**config.mk**
```make
export PLATFORM = ihp-sg13g2
export DESIGN_NAME = uart_rx_fifo
export DESIGN_NICKNAME = d
export VERILOG_FILES = /design/src/rtl/uart_rx_fifo.sv
export SDC_FILE = /design/constraint.sdc
export NUM_CORES = 1
export LEC_CHECK = 0
export ABC_AREA = 1
export BUFFER_PORTS_ARGS = -buffer_cell sg13g2_buf_2
export CELL_PAD_IN_SITES_DETAIL_PLACEMENT = 0
export CELL_PAD_IN_SITES_GLOBAL_PLACEMENT = 2
export CORE_MARGIN = 25
export CORE_UTILIZATION = 26
export DETAILED_ROUTE_END_ITERATION = 6
export PLACE_DENSITY_LB_ADDON = 0.2
export REMOVE_ABC_BUFFERS = 1
export SLEW_MARGIN = 20
export SYNTH_ARGS = -nofsm -noshare
export SYNTH_HDL_FRONTEND = slang
export SYNTH_SLANG_ARGS = --single-unit
```
**constraint.sdc**
```tcl
create_clock -name clock -period 2.85 [get_ports clock]
set_input_delay 0.1425 -clock clock [delete_from_list [all_inputs] [get_ports clock]]
set_output_delay 0.1425 -clock clock [all_outputs]
set_load 0.05 [all_outputs]
```
**src/rtl/uart_rx_fifo.sv**
```systemverilog
// uart_rx_fifo
//   UART receiver with a runtime-programmable frame format and a
//   first-word-fall-through receive FIFO. The line is oversampled OVS times
//   per bit; each bit takes the majority of three samples around mid-bit.
//
// Ports
//   clock, reset_n          system clock, asynchronous active-low reset
//   data_tx                 serial line in (idle high, asynchronous)
//   baud_div                clocks per oversample tick minus 1
//   data_bits               00=5, 01=6, 10=7, 11=8 data bits
//   parity_type             00/11 none, 01 odd, 10 even
//   stop_bits               0 = one stop bit, 1 = two stop bits
//   rx_data/rx_perr/rx_ferr FIFO head word and its error flags (0 when empty)
//   rx_valid, rx_ready      FIFO head handshake
//   fifo_count              entries held
//   overrun, overrun_clr    sticky dropped-frame flag and its clear
//   active_flag             high while a frame is being received
//   done_flag               one-cycle pulse per completed frame
//   break_det               only with RX_BREAK_DETECT_EN: break seen, cleared
//                           by the first synchronised high level of the line
//
// Build option
//   RX_BREAK_DETECT_EN      when defined, all-zero frames are reported on
//                           break_det instead of being written to the FIFO.
module uart_rx_fifo #(
    parameter int unsigned DATA_W     = 8,
    parameter int unsigned DIV_W      = 16,
    parameter int unsigned OVS        = 16,
    parameter int unsigned FIFO_DEPTH = 16
) (
    input  logic                        clock,
    input  logic                        reset_n,
    input  logic                        data_tx,
    input  logic [DIV_W-1:0]            baud_div,
    input  logic [1:0]                  data_bits,
    input  logic [1:0]                  parity_type,
    input  logic                        stop_bits,
    output logic [DATA_W-1:0]           rx_data,
    output logic                        rx_perr,
    output logic                        rx_ferr,
    output logic                        rx_valid,
    input  logic                        rx_ready,
    output logic [$clog2(FIFO_DEPTH):0] fifo_count,
    output logic                        overrun,
    input  logic                        overrun_clr,
    output logic                        active_flag,
`ifdef RX_BREAK_DETECT_EN
    output logic                        break_det,
`endif
    output logic                        done_flag
);

    localparam int unsigned OW = $clog2(OVS);
    localparam int unsigned AW = $clog2(FIFO_DEPTH);
    localparam int unsigned WW = DATA_W + 2;
    localparam logic [OW-1:0] SMP_A = OW'(OVS/2 - 1);
    localparam logic [OW-1:0] SMP_B = OW'(OVS/2);
    localparam logic [OW-1:0] SMP_C = OW'(OVS/2 + 1);
    localparam logic [OW-1:0] LAST  = OW'(OVS - 1);

    typedef enum logic [2:0] {S_IDLE, S_START, S_DATA, S_PARITY, S_STOP} state_e;

    state_e             state_q, state_d;
    logic [1:0]         sync_q;
    logic               rx_s;
    logic [DIV_W-1:0]   tick_cnt_q;
    logic               tick;
    logic [OW-1:0]      os_cnt_q, os_cnt_d;
    logic [1:0]         smp_q, smp_d;
    logic [2:0]         bit_cnt_q, bit_cnt_d;
    logic               stop2_q, stop2_d;
    logic [7:0]         data_q, data_d;
    logic               perr_q, perr_d;
    logic               ferr_q, ferr_d;
    logic               armed_q, armed_d;
    logic [1:0]         cfg_bits_q, cfg_bits_d;
    logic [1:0]         cfg_par_q, cfg_par_d;
    logic               cfg_stop_q, cfg_stop_d;
    logic               start_edge, done, push, maj, at_mid, at_end;
    logic               par_en, final_stop, ferr_fin;
    logic [2:0]         last_bit;

    // Two-stage synchroniser preset high so reset never looks like a start bit.
    always_ff @(posedge clock or negedge reset_n) begin
        if (!reset_n) sync_q <= 2'b11;
        else          sync_q <= {sync_q[0], data_tx};
    end
    assign rx_s = sync_q[1];

    // Tick counter is reloaded on the start edge so bit timing is edge-aligned.
    assign tick = (tick_cnt_q == '0);
    always_ff @(posedge clock or negedge reset_n) begin
        if (!reset_n)                 tick_cnt_q <= '0;
        else if (start_edge || tick)  tick_cnt_q <= baud_div;
        else                          tick_cnt_q <= tick_cnt_q - DIV_W'(1);
    end

    assign maj        = (smp_q[0] & smp_q[1]) | (smp_q[0] & rx_s) | (smp_q[1] & rx_s);
    assign at_mid     = tick && (os_cnt_q == SMP_C);
    assign at_end     = tick && (os_cnt_q == LAST);
    assign par_en     = (cfg_par_q == 2'b01) || (cfg_par_q == 2'b10);
    assign last_bit   = {1'b0, cfg_bits_q} + 3'd4;
    assign final_stop = stop2_q || !cfg_stop_q;

    always_comb begin
        state_d    = state_q;
        os_cnt_d   = os_cnt_q;
        smp_d      = smp_q;
        bit_cnt_d  = bit_cnt_q;
        stop2_d    = stop2_q;
        data_d     = data_q;
        perr_d     = perr_q;
        ferr_d     = ferr_q;
        armed_d    = armed_q;
        cfg_bits_d = cfg_bits_q;
        cfg_par_d  = cfg_par_q;
        cfg_stop_d = cfg_stop_q;
        start_edge = 1'b0;
        done       = 1'b0;
        ferr_fin   = ferr_q;

        if (tick && state_q != S_IDLE)
            os_cnt_d = (os_cnt_q == LAST) ? '0 : os_cnt_q + OW'(1);
        if (tick && os_cnt_q == SMP_A) smp_d[0] = rx_s;
        if (tick && os_cnt_q == SMP_B) smp_d[1] = rx_s;

        case (state_q)
            S_IDLE: begin
                if (!armed_q) begin
                    armed_d = rx_s;
                end else if (!rx_s) begin
                    start_edge = 1'b1;
                    state_d    = S_START;
                    armed_d    = 1'b0;
                    os_cnt_d   = '0;
                    bit_cnt_d  = '0;
                    stop2_d    = 1'b0;
                    data_d     = '0;
                    perr_d     = 1'b0;
                    ferr_d     = 1'b0;
                    cfg_bits_d = data_bits;
                    cfg_par_d  = parity_type;
                    cfg_stop_d = stop_bits;
                end
            end
            S_START: begin
                if (at_mid && maj) state_d = S_IDLE;
                else if (at_end)   state_d = S_DATA;
            end
            S_DATA: begin
                if (at_mid) data_d[bit_cnt_q] = maj;
                if (at_end) begin
                    if (bit_cnt_q == last_bit) state_d = par_en ? S_PARITY : S_STOP;
                    else                       bit_cnt_d = bit_cnt_q + 3'd1;
                end
            end
            S_PARITY: begin
                // Odd parity flags an even total, even parity an odd total.
                if (at_mid) perr_d = (^data_q) ^ maj ^ (cfg_par_q == 2'b01);
                if (at_end) state_d = S_STOP;
            end
            S_STOP: begin
                if (at_mid) begin
                    ferr_fin = ferr_q | ~maj;
                    if (final_stop) begin
                        done    = 1'b1;
                        state_d = S_IDLE;
                    end else begin
                        ferr_d = ferr_fin;
                    end
                end else if (at_end) begin
                    stop2_d = 1'b1;
                end
            end
            default: state_d = S_IDLE;
        endcase
    end

    always_ff @(posedge clock or negedge reset_n) begin
        if (!reset_n) begin
            state_q    <= S_IDLE;
            os_cnt_q   <= '0;
            smp_q      <= '0;
            bit_cnt_q  <= '0;
            stop2_q    <= 1'b0;
            data_q     <= '0;
            perr_q     <= 1'b0;
            ferr_q     <= 1'b0;
            armed_q    <= 1'b0;
            cfg_bits_q <= '0;
            cfg_par_q  <= '0;
            cfg_stop_q <= 1'b0;
        end else begin
            state_q    <= state_d;
            os_cnt_q   <= os_cnt_d;
            smp_q      <= smp_d;
            bit_cnt_q  <= bit_cnt_d;
            stop2_q    <= stop2_d;
            data_q     <= data_d;
            perr_q     <= perr_d;
            ferr_q     <= ferr_d;
            armed_q    <= armed_d;
            cfg_bits_q <= cfg_bits_d;
            cfg_par_q  <= cfg_par_d;
            cfg_stop_q <= cfg_stop_d;
        end
    end

    assign done_flag   = done;
    assign active_flag = (state_q != S_IDLE);

`ifdef RX_BREAK_DETECT_EN
    logic one_q, is_break, brk_q;
    // Tracks any 1 among data, parity and first stop bit of the current frame.
    always_ff @(posedge clock or negedge reset_n) begin
        if (!reset_n)        one_q <= 1'b0;
        else if (start_edge) one_q <= 1'b0;
        else if (at_mid && maj && (state_q == S_DATA || state_q == S_PARITY ||
                                   (state_q == S_STOP && !stop2_q)))
            one_q <= 1'b1;
    end
    assign is_break = !(one_q || (maj && state_q == S_STOP && !stop2_q));
    always_ff @(posedge clock or negedge reset_n) begin
        if (!reset_n)              brk_q <= 1'b0;
        else if (done && is_break) brk_q <= 1'b1;
        else if (rx_s)             brk_q <= 1'b0;
    end
    assign break_det = brk_q;
    assign push      = done && !is_break;
`else
    assign push      = done;
`endif

    logic [WW-1:0] mem_q [FIFO_DEPTH];
    logic [AW:0]   wptr_q, rptr_q, count;
    logic [WW-1:0] head, wdata;
    logic          full, pop, wr_en, drop, ovr_q;

    assign count = wptr_q - rptr_q;
    assign full  = (count == (AW+1)'(FIFO_DEPTH));
    assign pop   = rx_valid && rx_ready;
    assign wr_en = push && (!full || pop);
    assign drop  = push && full && !pop;
    assign wdata = {ferr_fin, perr_q, data_q[DATA_W-1:0]};

    always_ff @(posedge clock) begin
        if (wr_en) mem_q[wptr_q[AW-1:0]] <= wdata;
    end

    always_ff @(posedge clock or negedge reset_n) begin
        if (!reset_n) begin
            wptr_q <= '0;
            rptr_q <= '0;
            ovr_q  <= 1'b0;
        end else begin
            if (wr_en) wptr_q <= wptr_q + (AW+1)'(1);
            if (pop)   rptr_q <= rptr_q + (AW+1)'(1);
            if (drop)             ovr_q <= 1'b1;
            else if (overrun_clr) ovr_q <= 1'b0;
        end
    end

    assign head       = mem_q[rptr_q[AW-1:0]];
    assign rx_valid   = (count != '0);
    assign {rx_ferr, rx_perr, rx_data} = rx_valid ? head : '0;
    assign fifo_count = count;
    assign overrun    = ovr_q;

endmodule

```
Word level (Yosys, flattened, before mapping)
Memory sizes are Yosys's and may differ from the RTL's.
Cells that the tools add are included.

operators by class
  $mul = 0
  reductions and logical operators = 34
  shift operators = 0
  multiplexer cells = 54
  bitwise logic cells = 10
  eq/ne operators = 26
  $lt $le $gt $ge = 2
  add/sub/neg operators = 7
  divide/modulo/power cells = 0

operator list
  operator                                              count
  2-to-1 mux 3 bit                                      14
  != test 2 bit (second input constant)                 13
  2-to-1 mux 8 bit                                      3
  2-to-1 mux 1 bit                                      22
  2-to-1 mux 4 bit                                      5
  zero test 16 bit                                      1
  2-to-1 mux 16 bit                                     1
  one-hot mux 8 bit (2 select lines)                    1
  subtractor 16 x 1 -> 16 bit (second input constant)   1
  one-hot mux 3 bit (5 select lines)                    1
  AND reduction 5 bit                                   3
  equality test 4 bit (second input constant)           3
  logical AND 1 bit                                     11
  adder 5 x 1 -> 5 bit (second input constant)          2
  2-to-1 mux 10 bit                                     1
  bitwise mux 8 bit                                     1
  AND reduction 4 bit                                   2
  AND reduction 8 bit                                   1
  nonzero test 2 bit                                    4
  parity 8 bit                                          1
  equality test 3 x 2 -> 1 bit (second input constant)  2
  one-hot mux 1 bit (2 select lines)                    3
  one-hot mux 3 bit (2 select lines)                    1
  equality test 5 bit (second input constant)           1
  24 further kinds                                      35

word-level totals
  memory bits (writable) = 160
  latch bits = 0
  bits in read-only memories = 0
  memories = 1
  input port bits = 26
  flip-flop bits (word level) = 58
  output and inout bits = 19

memory list
  name   depth  width  read ports  clocked after memory_dff  write ports  line  source
  mem_q  16     10     1           0                         1            234   logic [WW-1:0] mem_q [FIFO_DEPTH];

Longest topological paths before layout
Gate-level depths: netlist of run 1.

  depth in word-level cells = 8
  gate-level depth with buffers = 16
  depth with buffers taken out = 14

Worst setup path after synthesis of run 1
Ideal clock, no wire load.

  kind = flip-flop to output port
  start point = register rptr_q[1]
  end point = output rx_data[3]
  setup slack = 0.492 ns
  stages on the path, launching flop included = 13
  buffers on the path = 1
  arrival = 2.215 ns
  cells stage by stage = dfrbpq_1 -> buf_1 -> xor2_1 -> nor2_1 -> a21oi_1 -> nand2_1 -> nand3_1 -> o21ai_1 -> xor2_1 -> inv_1 -> nand2_1 -> inv_1 -> nor3_1

on the way
  longest elaborated chain between the ends = 3
  elaborated cells on any way between the ends = 4

RTL lines
  what                    line  source
  start, declared         235   logic [AW:0] wptr_q, rptr_q, count;
  start signal, assigned  257   if (pop) rptr_q <= rptr_q + (AW+1)'(1);
  subtractor 5 bit        239   assign count = wptr_q - rptr_q;
  net fifo_count[4]       43    output logic [$clog2(FIFO_DEPTH):0] fifo_count,
  nonzero test 5 bit      264   assign rx_valid = (count != '0);
  net rx_valid            41    output logic rx_valid,
  2-to-1 mux 10 bit       265   assign {rx_ferr, rx_perr, rx_data} = rx_valid ? head : '0;
  end, declared           38    output logic [DATA_W-1:0] rx_data,

The timed path passes the listed nets, and every way through them passes these cells.

Worst setup path after layout of run 1
  start point = register tick_cnt_q[0]
  end point = memory mem_q[2][3] (netlist bit)

on the way
  longest elaborated chain between the ends = 7

RTL lines
  what                                    line  source
  start, declared                         66    logic [DIV_W-1:0] tick_cnt_q;
  start signal, assigned                  94    else if (start_edge || tick) tick_cnt_q <= baud_div;
  start signal, assigned                  95    else tick_cnt_q <= tick_cnt_q - DIV_W'(1);
  zero test 16 bit                        91    assign tick = (tick_cnt_q == '0);
  logical AND 1 bit                       99    assign at_mid = tick && (os_cnt_q == SMP_C);
  2-to-1 mux 1 bit                        163   if (at_mid) begin
  2-to-1 mux 1 bit                        127   case (state_q)
  logical AND 1 bit                       242   assign wr_en = push && (!full || pop);
  2-to-1 mux 1 bit                        247   if (wr_en) mem_q[wptr_q[AW-1:0]] <= wdata;
  2-to-1 mux 1 bit (not written as such)  247
  end, declared                           234

No other way between the ends.

==> summary.md, run 1 <==
| Metric | Value |
|---|---|
| DR WL/cell | `30.4 um` |
| Routability cong. | `0.471` |
| Hold Crit Depth | `3` |
| Iteration-0 DRC Markers | `345` |
| Post-Synthesis Cells | `1396` |
| Post-layout total power | `9.58 mW` |
| Synth warnings | `1` |
| Via count | `9424` |
| Final period util | `89.8%` |
| Fillers | `5420` |
| GR Util Metal3 | `9.99%` |
| Number of global-route vias before repair | `10200` |
| Setup crit start | `tick_cnt_q[0]` |
| H-Tree Depth | `2` |
| Headroom to the max-slew limit | `74.3%` |
| Initial Util | `26.5%` |
| Fin nets | `1707` |
| Metal4 usage | `0%` |
| Slowest stage delay, CP | `0.25 ns` |
| Antenna Violating Nets Remaining | `0` |
| Initial antenna violation count | `0` |
| Hold Vio Cnt, Final | `0` |
| Crit path max fanout | `8` |
| Buf/Inv on CP | `5` |
| Peak supply drop | `0.0177 V` |
| Worst r2r path cells | `16` |
| Die height | `334 um` |
| Core area | `0.0794 mm2` |
| Gr usage total | `6.03%` |
| DRC viols | `0` |
| Most frequent CP cell | `nor3_2` |
| Reg-to-reg startpoint | `tick_cnt_q[0]` |
| Clock Path Buffers | `3` |
| R2R Setup Slk | `0.29 ns` |
| Inserted Clock Buffers | `33` |
| Area delta synth->final | `14.7%` |
| Fraction of layout cells with a size suffix above 1 | `7.26%` |
| Slowest cell on the critical path | `nand4_1` |
| IO Count | `45` |
| FF+latch count, synth | `218` |
| Crit path launch type | `register` |
| Tap cells | `0` |
| Max-fanout violation count | `0` |
| Clk_skew | `0.0109 ns` |
| Clock sinks | `218` |
| DR vias/cell | `5.61` |
| FP Rows | `74` |
| WP data required | `3.00 ns` |
| Clock Latency Late Sink | `0.27 ns` |
| Syn Area/Cell | `15.0 um2` |
| Most common cell in the synthesized netlist | `nand2_1` |
| DP Wirelength | `39.1 mm` |
| First-pass detailed-route iteration total | `4` |
| Final WL | `51.0 mm` |
| Yosys cell types | `30` |
| Status | `finished, final reports clean` |
| Chip width | `334 um` |
| Mapped Area | `0.0210 mm2` |
| DP Area | `0.0225 mm2` |
| CP endpoint kind | `register` |
| Design area | `0.0241 mm2` |
| TritonCTS clock tree | `done` |
| Max Fclk | `391 MHz` |
| Critical path, cell by cell | `nor2_2 -> nand4_1 -> nor3_2 -> nand4_1 -> nor3_2 -> nand4_1 -> buf_2 -> nor3_2 -> nand3_1 -> buf_1 -> nor3_2 -> buf_8 -> buf_2 -> buf_1 -> nand3_1 -> nand2_1` |
| Final setup vio count | `0` |
| Top delay family on crit path | `simple AND/OR/NAND/NOR gates` |
| Minimum clock period | `2.56 ns` |
| Final hold slack | `0.0492 ns` |
| IO Port Bufs | `44` |
| Tightest Hold Check Type | `in2reg` |
| Total grt overflow | `0` |
| Top post-synthesis cells by area | `dfrbpq_1 51%, nand2_1 14%, nand3_1 10%` |
| Max_cap viols | `0` |
| Pwr Density | `398 mW/mm2` |
| Hold endpoint | `tick_cnt_q[12]` |
| Clock root cell | `buf_16` |
| Arrival time of the worst setup path | `2.71 ns` |
| Kind of critical path | `reg2reg` |
| Clock transition at path regs | `0.03 ns` |
| Synth cell count leaders | `410 x nand2_1, 240 x nand3_1, 218 x dfrbpq_1` |
| Setup_tns | `0 ns` |
| Busiest layer in global routing | `Metal2` |
| Final Max Slew Viols | `0` |
| First-pass GRT wire length | `76.4 mm` |
| Hold path start | `baud_div[12]` |
| Static Leak | `3530 nW` |
| Worst-Margin Slew | `0.645 ns` |
| Post-synthesis sequential area ratio | `50.9%` |
| Ant. Diodes | `0` |
| GR Util Metal2 | `14.6%` |
| Worst reg2reg endpoint | `mem_q[2][3]` |
| Largest net degree at the start of global routing | `9` |
| Top cell type's share of synthesized area | `50.9%` |
| Synth area leader | `dfrbpq_1` |
| Die area | `0.112 mm2` |
| Synth Flop Type | `dfrbpq_1` |
-- report_power, final --
group          switching [mW]  internal (mW)
logic                    1.61          0.662
registers               0.125           4.46
clock network           0.975           1.74
total                    2.71           6.86
-- cell type report --
type	count	area, um2	area share, %
Clock buffer	34	1540	6.41
Inverter	60	334	1.39
Multi-Input combinational cell	1001	8660	36.0
Sequential cell	218	10700	44.4
Tie cell	160	1160	4.82
Timing Repair Buffer	207	1690	7.03
-- stage by stage --
stage	utilization [%]	worst slack (ns)	std cells
final	30.3	0.290	1680
after global routing	30.3	-0.0167	1680
after CTS	30.3	0.210	1678
after detailed placement	28.3	0.224	1641
after global placement	28.3	0.255	1641
after floorplan	-	-0.821	1439
-- cells by family after synthesis --
group | count (synthesis) | share of synthesized area (%)
multiplexers | 5 | 0.432
buffers and inverters | 176 | 7.83
flip-flops | 218 | 50.9
AO/OA/AOI/OAI | 144 | 6.51
XOR/XNOR | 33 | 2.28
other | 1 | 0.0346
AND/OR/NAND/NOR | 819 | 32.0
-- cells in the final DEF (no fill, tap or decap), types with 2 or more instances in the layout --
cell and n:
nand2_1 409, nand3_1 240, dfrbpq_1 218, tiehi 160, buf_1 146, nand2b_1 65
a21oi_1 63, inv_1 58, o21ai_1 55, buf_2 51, nor2_1 41, buf_16 34
nor3_1 23, xnor2_1 22, a22oi_1 21, nand2_2 17, xor2_1 11, nor3_2 9
nor2b_1 7, mux2_1 5, buf_4 5, nand4_1 3, a221oi_1 3, dlygate4sd3_1 3
nor2_2 2, a21o_1 2, buf_8 2
-- how the worst max path moves through the flow --
| stage | endpoint | slack, ns | cells after the start |
|---|---|---|---|
| floorplan | mem_q[15][0] | -0.82 | 13 |
| global placement | mem_q[13][2] | 0.25 | 15 |
| detailed placement | mem_q[2][8] | 0.22 | 15 |
| CTS | rx_data[4] | 0.21 | 13 |
| global route | mem_q[13][5] | -0.02 | 16 |
| finish | mem_q[2][3] | 0.29 | 16 |
-- what timing repair did --
action | in CTS | in global routing
endpoints found under the setup margin | 0 | 45
hold buffers | 3 | 0
setup buffers | 0 | 2
gates resized for setup | 0 | 1
endpoints found under the hold margin | 3 | 0
-- sequential cells by signal (all words and copies together) (netlist names), 2 cells and up --
register    cells
cfg_par_q       2
mem_q         160
os_cnt_q        4
sync_q          2
wptr_q          5
data_q          8
rptr_q          5
smp_q           2
bit_cnt_q       3
tick_cnt_q     16
state_q         3
cfg_bits_q      2
-- tightest hold or removal path: cells and delay by family --
family,cells,cell delay [ns]
simple gates,1,0.04
compound gates,1,0.04
buf+inv,1,0.06
-- layer usage --
layer	share of wire (%)	vias to the layer above	routed length, um
Metal5	0.15	-	75
Metal4	0.64	6	324
Metal3	46	64	23300
Metal2	54	4205	27300
Metal1	-	5149	-
(Power assumes the default switching activity.)
==> run 2, diff against run 1 <==
- CORE_UTILIZATION: 26 -> 30
==> summary.md, run 2 (synthesis gave the netlist of run 1 again) <==
| Metric | Value |
|---|---|
| Status | `finished, final reports clean` |
| Antenna Violating Nets Remaining | `0 (unchanged)` |
| Core area | `0.0689 mm2 (-13%)` |
| Via count | `9521 (+1.0%)` |
| Clk_skew | `0.00758 ns (-0.00334 ns)` |
| Initial Util | `30.5% (+4.0 points)` |
| Crit path launch type | `register` |
| Fraction of layout cells with a size suffix above 1 | `7.02% (-0.25 points)` |
| Die height | `315 um (-5.9%)` |
| Initial antenna violation count | `0 (unchanged)` |
| Final WL | `49.9 mm (-2.2%)` |
| Slowest stage delay, CP | `0.25 ns (about the same)` |
| Top delay family on crit path | `buffers and inverters` |
| Largest net degree at the start of global routing | `9 (unchanged)` |
| Peak supply drop | `0.00605 V (-66%)` |
| Clock sinks | `218 (unchanged)` |
| DP Wirelength | `37.7 mm (-3.5%)` |
| Busiest layer in global routing | `Metal2` |
| Iteration-0 DRC Markers | `444 (+29%)` |
| Hold Vio Cnt, Final | `0 (unchanged)` |
| Tightest Hold Check Type | `in2reg` |
| Worst-Margin Slew | `0.524 ns (-0.120 ns)` |
| Clock root cell | `buf_8` |
| Kind of critical path | `reg2out` |
| Most frequent cells in the layout | `409 x nand2_1, 240 x nand3_1, 218 x dfrbpq_1` |
| Commonest non-fill, non-tap cell in the layout | `nand2_1` |
| Clock Path Buffers | `3 (unchanged)` |
| Critical path, cell by cell | `buf_1 -> buf_1 -> nand2_1 -> inv_1 -> buf_1 -> buf_1 -> nand2_1 -> nand3_1 -> a21oi_1 -> nor3_1 -> buf_2` |
| Number of global-route vias before repair | `10100 (-0.51%)` |
| Die area | `0.0989 mm2 (-11%)` |
| H-Tree Depth | `2 (unchanged)` |
| Fillers | `4543 (-16%)` |
| Arrival time of the worst setup path | `2.44 ns (-0.27 ns)` |
| Inserted Clock Buffers | `33 (unchanged)` |
| IO Count | `45 (unchanged)` |
| Buf/Inv on CP | `6 (+1)` |
| Final Max Slew Viols | `0 (unchanged)` |
| Area delta synth->final | `15.5%` |
| IO Port Bufs | `44 (unchanged)` |
| DP Area | `0.0224 mm2 (-0.29%)` |
| Design area | `0.0242 mm2 (+0.73%)` |
| Routability cong. | `0.476 (+1.0%)` |
| Number of flip-flops in the largest register | `160 (unchanged)` |
| Headroom to the max-slew limit | `79.1% (+4.8 points)` |
| Static Leak | `2880 nW (-18%)` |
| Total grt overflow | `0 (unchanged)` |
| Max-fanout violation count | `0 (unchanged)` |
| Chip width | `315 um (-5.9%)` |
| DR WL/cell | `29.4 um (-3.1%)` |
| Max_cap viols | `0 (unchanged)` |
| Post-layout total power | `9.40 mW (-1.8%)` |
| Tap cells | `0 (unchanged)` |
| First-pass detailed-route iteration total | `4 (unchanged)` |
| Crit path max fanout | `8 (unchanged)` |
| Final period util | `90.8% (+0.95 points)` |
| DR vias/cell | `5.61 (about the same)` |
| Gr usage total | `6.68% (+0.65 points)` |
| CP endpoint kind | `output port` |
| WP data required | `2.71 ns (-0.29 ns)` |
| Pwr Density | `388 mW/mm2 (-2.5%)` |
| Ant. Diodes | `0 (unchanged)` |
| DRC viols | `0 (unchanged)` |
| Final setup vio count | `0 (unchanged)` |
| Metal4 usage | `0.0518% (+0.052 points)` |
| GR Util Metal3 | `11.2% (+1.2 points)` |
| Clock transition at path regs | `0.03 ns (about the same)` |
| Most frequent CP cell | `buf_1` |
| GR Util Metal2 | `16.0% (+1.4 points)` |
| Clock Latency Late Sink | `0.33 ns (+0.06 ns)` |
| RSZ-0062 raised after global routing | `no` |
| Fin nets | `1723 (+0.94%)` |
| Max Fclk | `387 MHz (-1.0%)` |
| First-pass GRT wire length | `74.5 mm (-2.4%)` |
| Minimum clock period | `2.59 ns (+0.0269 ns)` |
| TritonCTS clock tree | `done` |
| Slowest cell on the critical path | `buf_1` |
| FP Rows | `69 (-6.8%)` |
[run 2: tightest hold or removal path, cell delays in order]
cell and delay (ns):
buf_2 0.07, nand2_1 0.09, xnor2_1 0.07
[run 2: worst paths after layout]
path | start | endpoint | slack, ns | depth (start not counted)
max in group asynchronous | reset_n | rptr_q[3] | 1.87 | 4
setup reg to reg | tick_cnt_q[0] | mem_q[0][2] | 0.36 | 15
min in group asynchronous | reset_n | sync_q[1] | 0.40 | 2
hold / removal | rx_ready | rptr_q[0] | 0.09 | 3
hold reg to reg | sync_q[0] | sync_q[1] | 0.20 | 0
setup / recovery | rptr_q[0] | rx_data[3] | 0.26 | 11
[run 2: power breakdown]
group	internal [mW]	switching [mW]	total [mW]
clock network	1.60	0.944	2.54
registers	4.46	0.131	4.59
logic	0.667	1.59	2.26
[run 2: per-layer routing]
metal   up-vias  wire [um]
Metal1     5177          -
Metal2     4252      26000
Metal3       92      22900
Metal4        0       1030
Metal5        -          0
[run 2: layout make-up]
cell class              instances  area, um2  area share (%)
clock buffers                  34       1430            5.91
inverters                      60        334            1.38
multi-input cells            1001       8660            35.7
flip-flops and latches        218      10700            44.0
tie cells                     160       1160            4.79
repair buffers                223       1980            8.15
[run 2: repair_timing]
item | in CTS | in global routing
hold buffers | 23 | 1
setup buffers | 0 | 1
setup endpoints to repair | 0 | 24
resized for setup | 0 | 1
hold endpoints to repair | 23 | 2
[run 2: stage by stage]
stage / std cells / utilization [%] / hold WS, ns / setup TNS (ns) / setup slack [ns]
2_1_floorplan: 1439 / - / 0.184 / -128.60 / -0.821
3_5_place_dp: 1637 / 32.5 / 0.188 / 0 / 0.252
6_report: 1696 / 35.2 / 0.0942 / 0 / 0.263
4_1_cts: 1694 / 35.1 / 0.00206 / 0 / 0.198
3_3_place_gp: 1637 / 32.5 / 0.187 / 0 / 0.316
5_1_grt: 1696 / 35.2 / 0.0825 / 0 / 0.0192
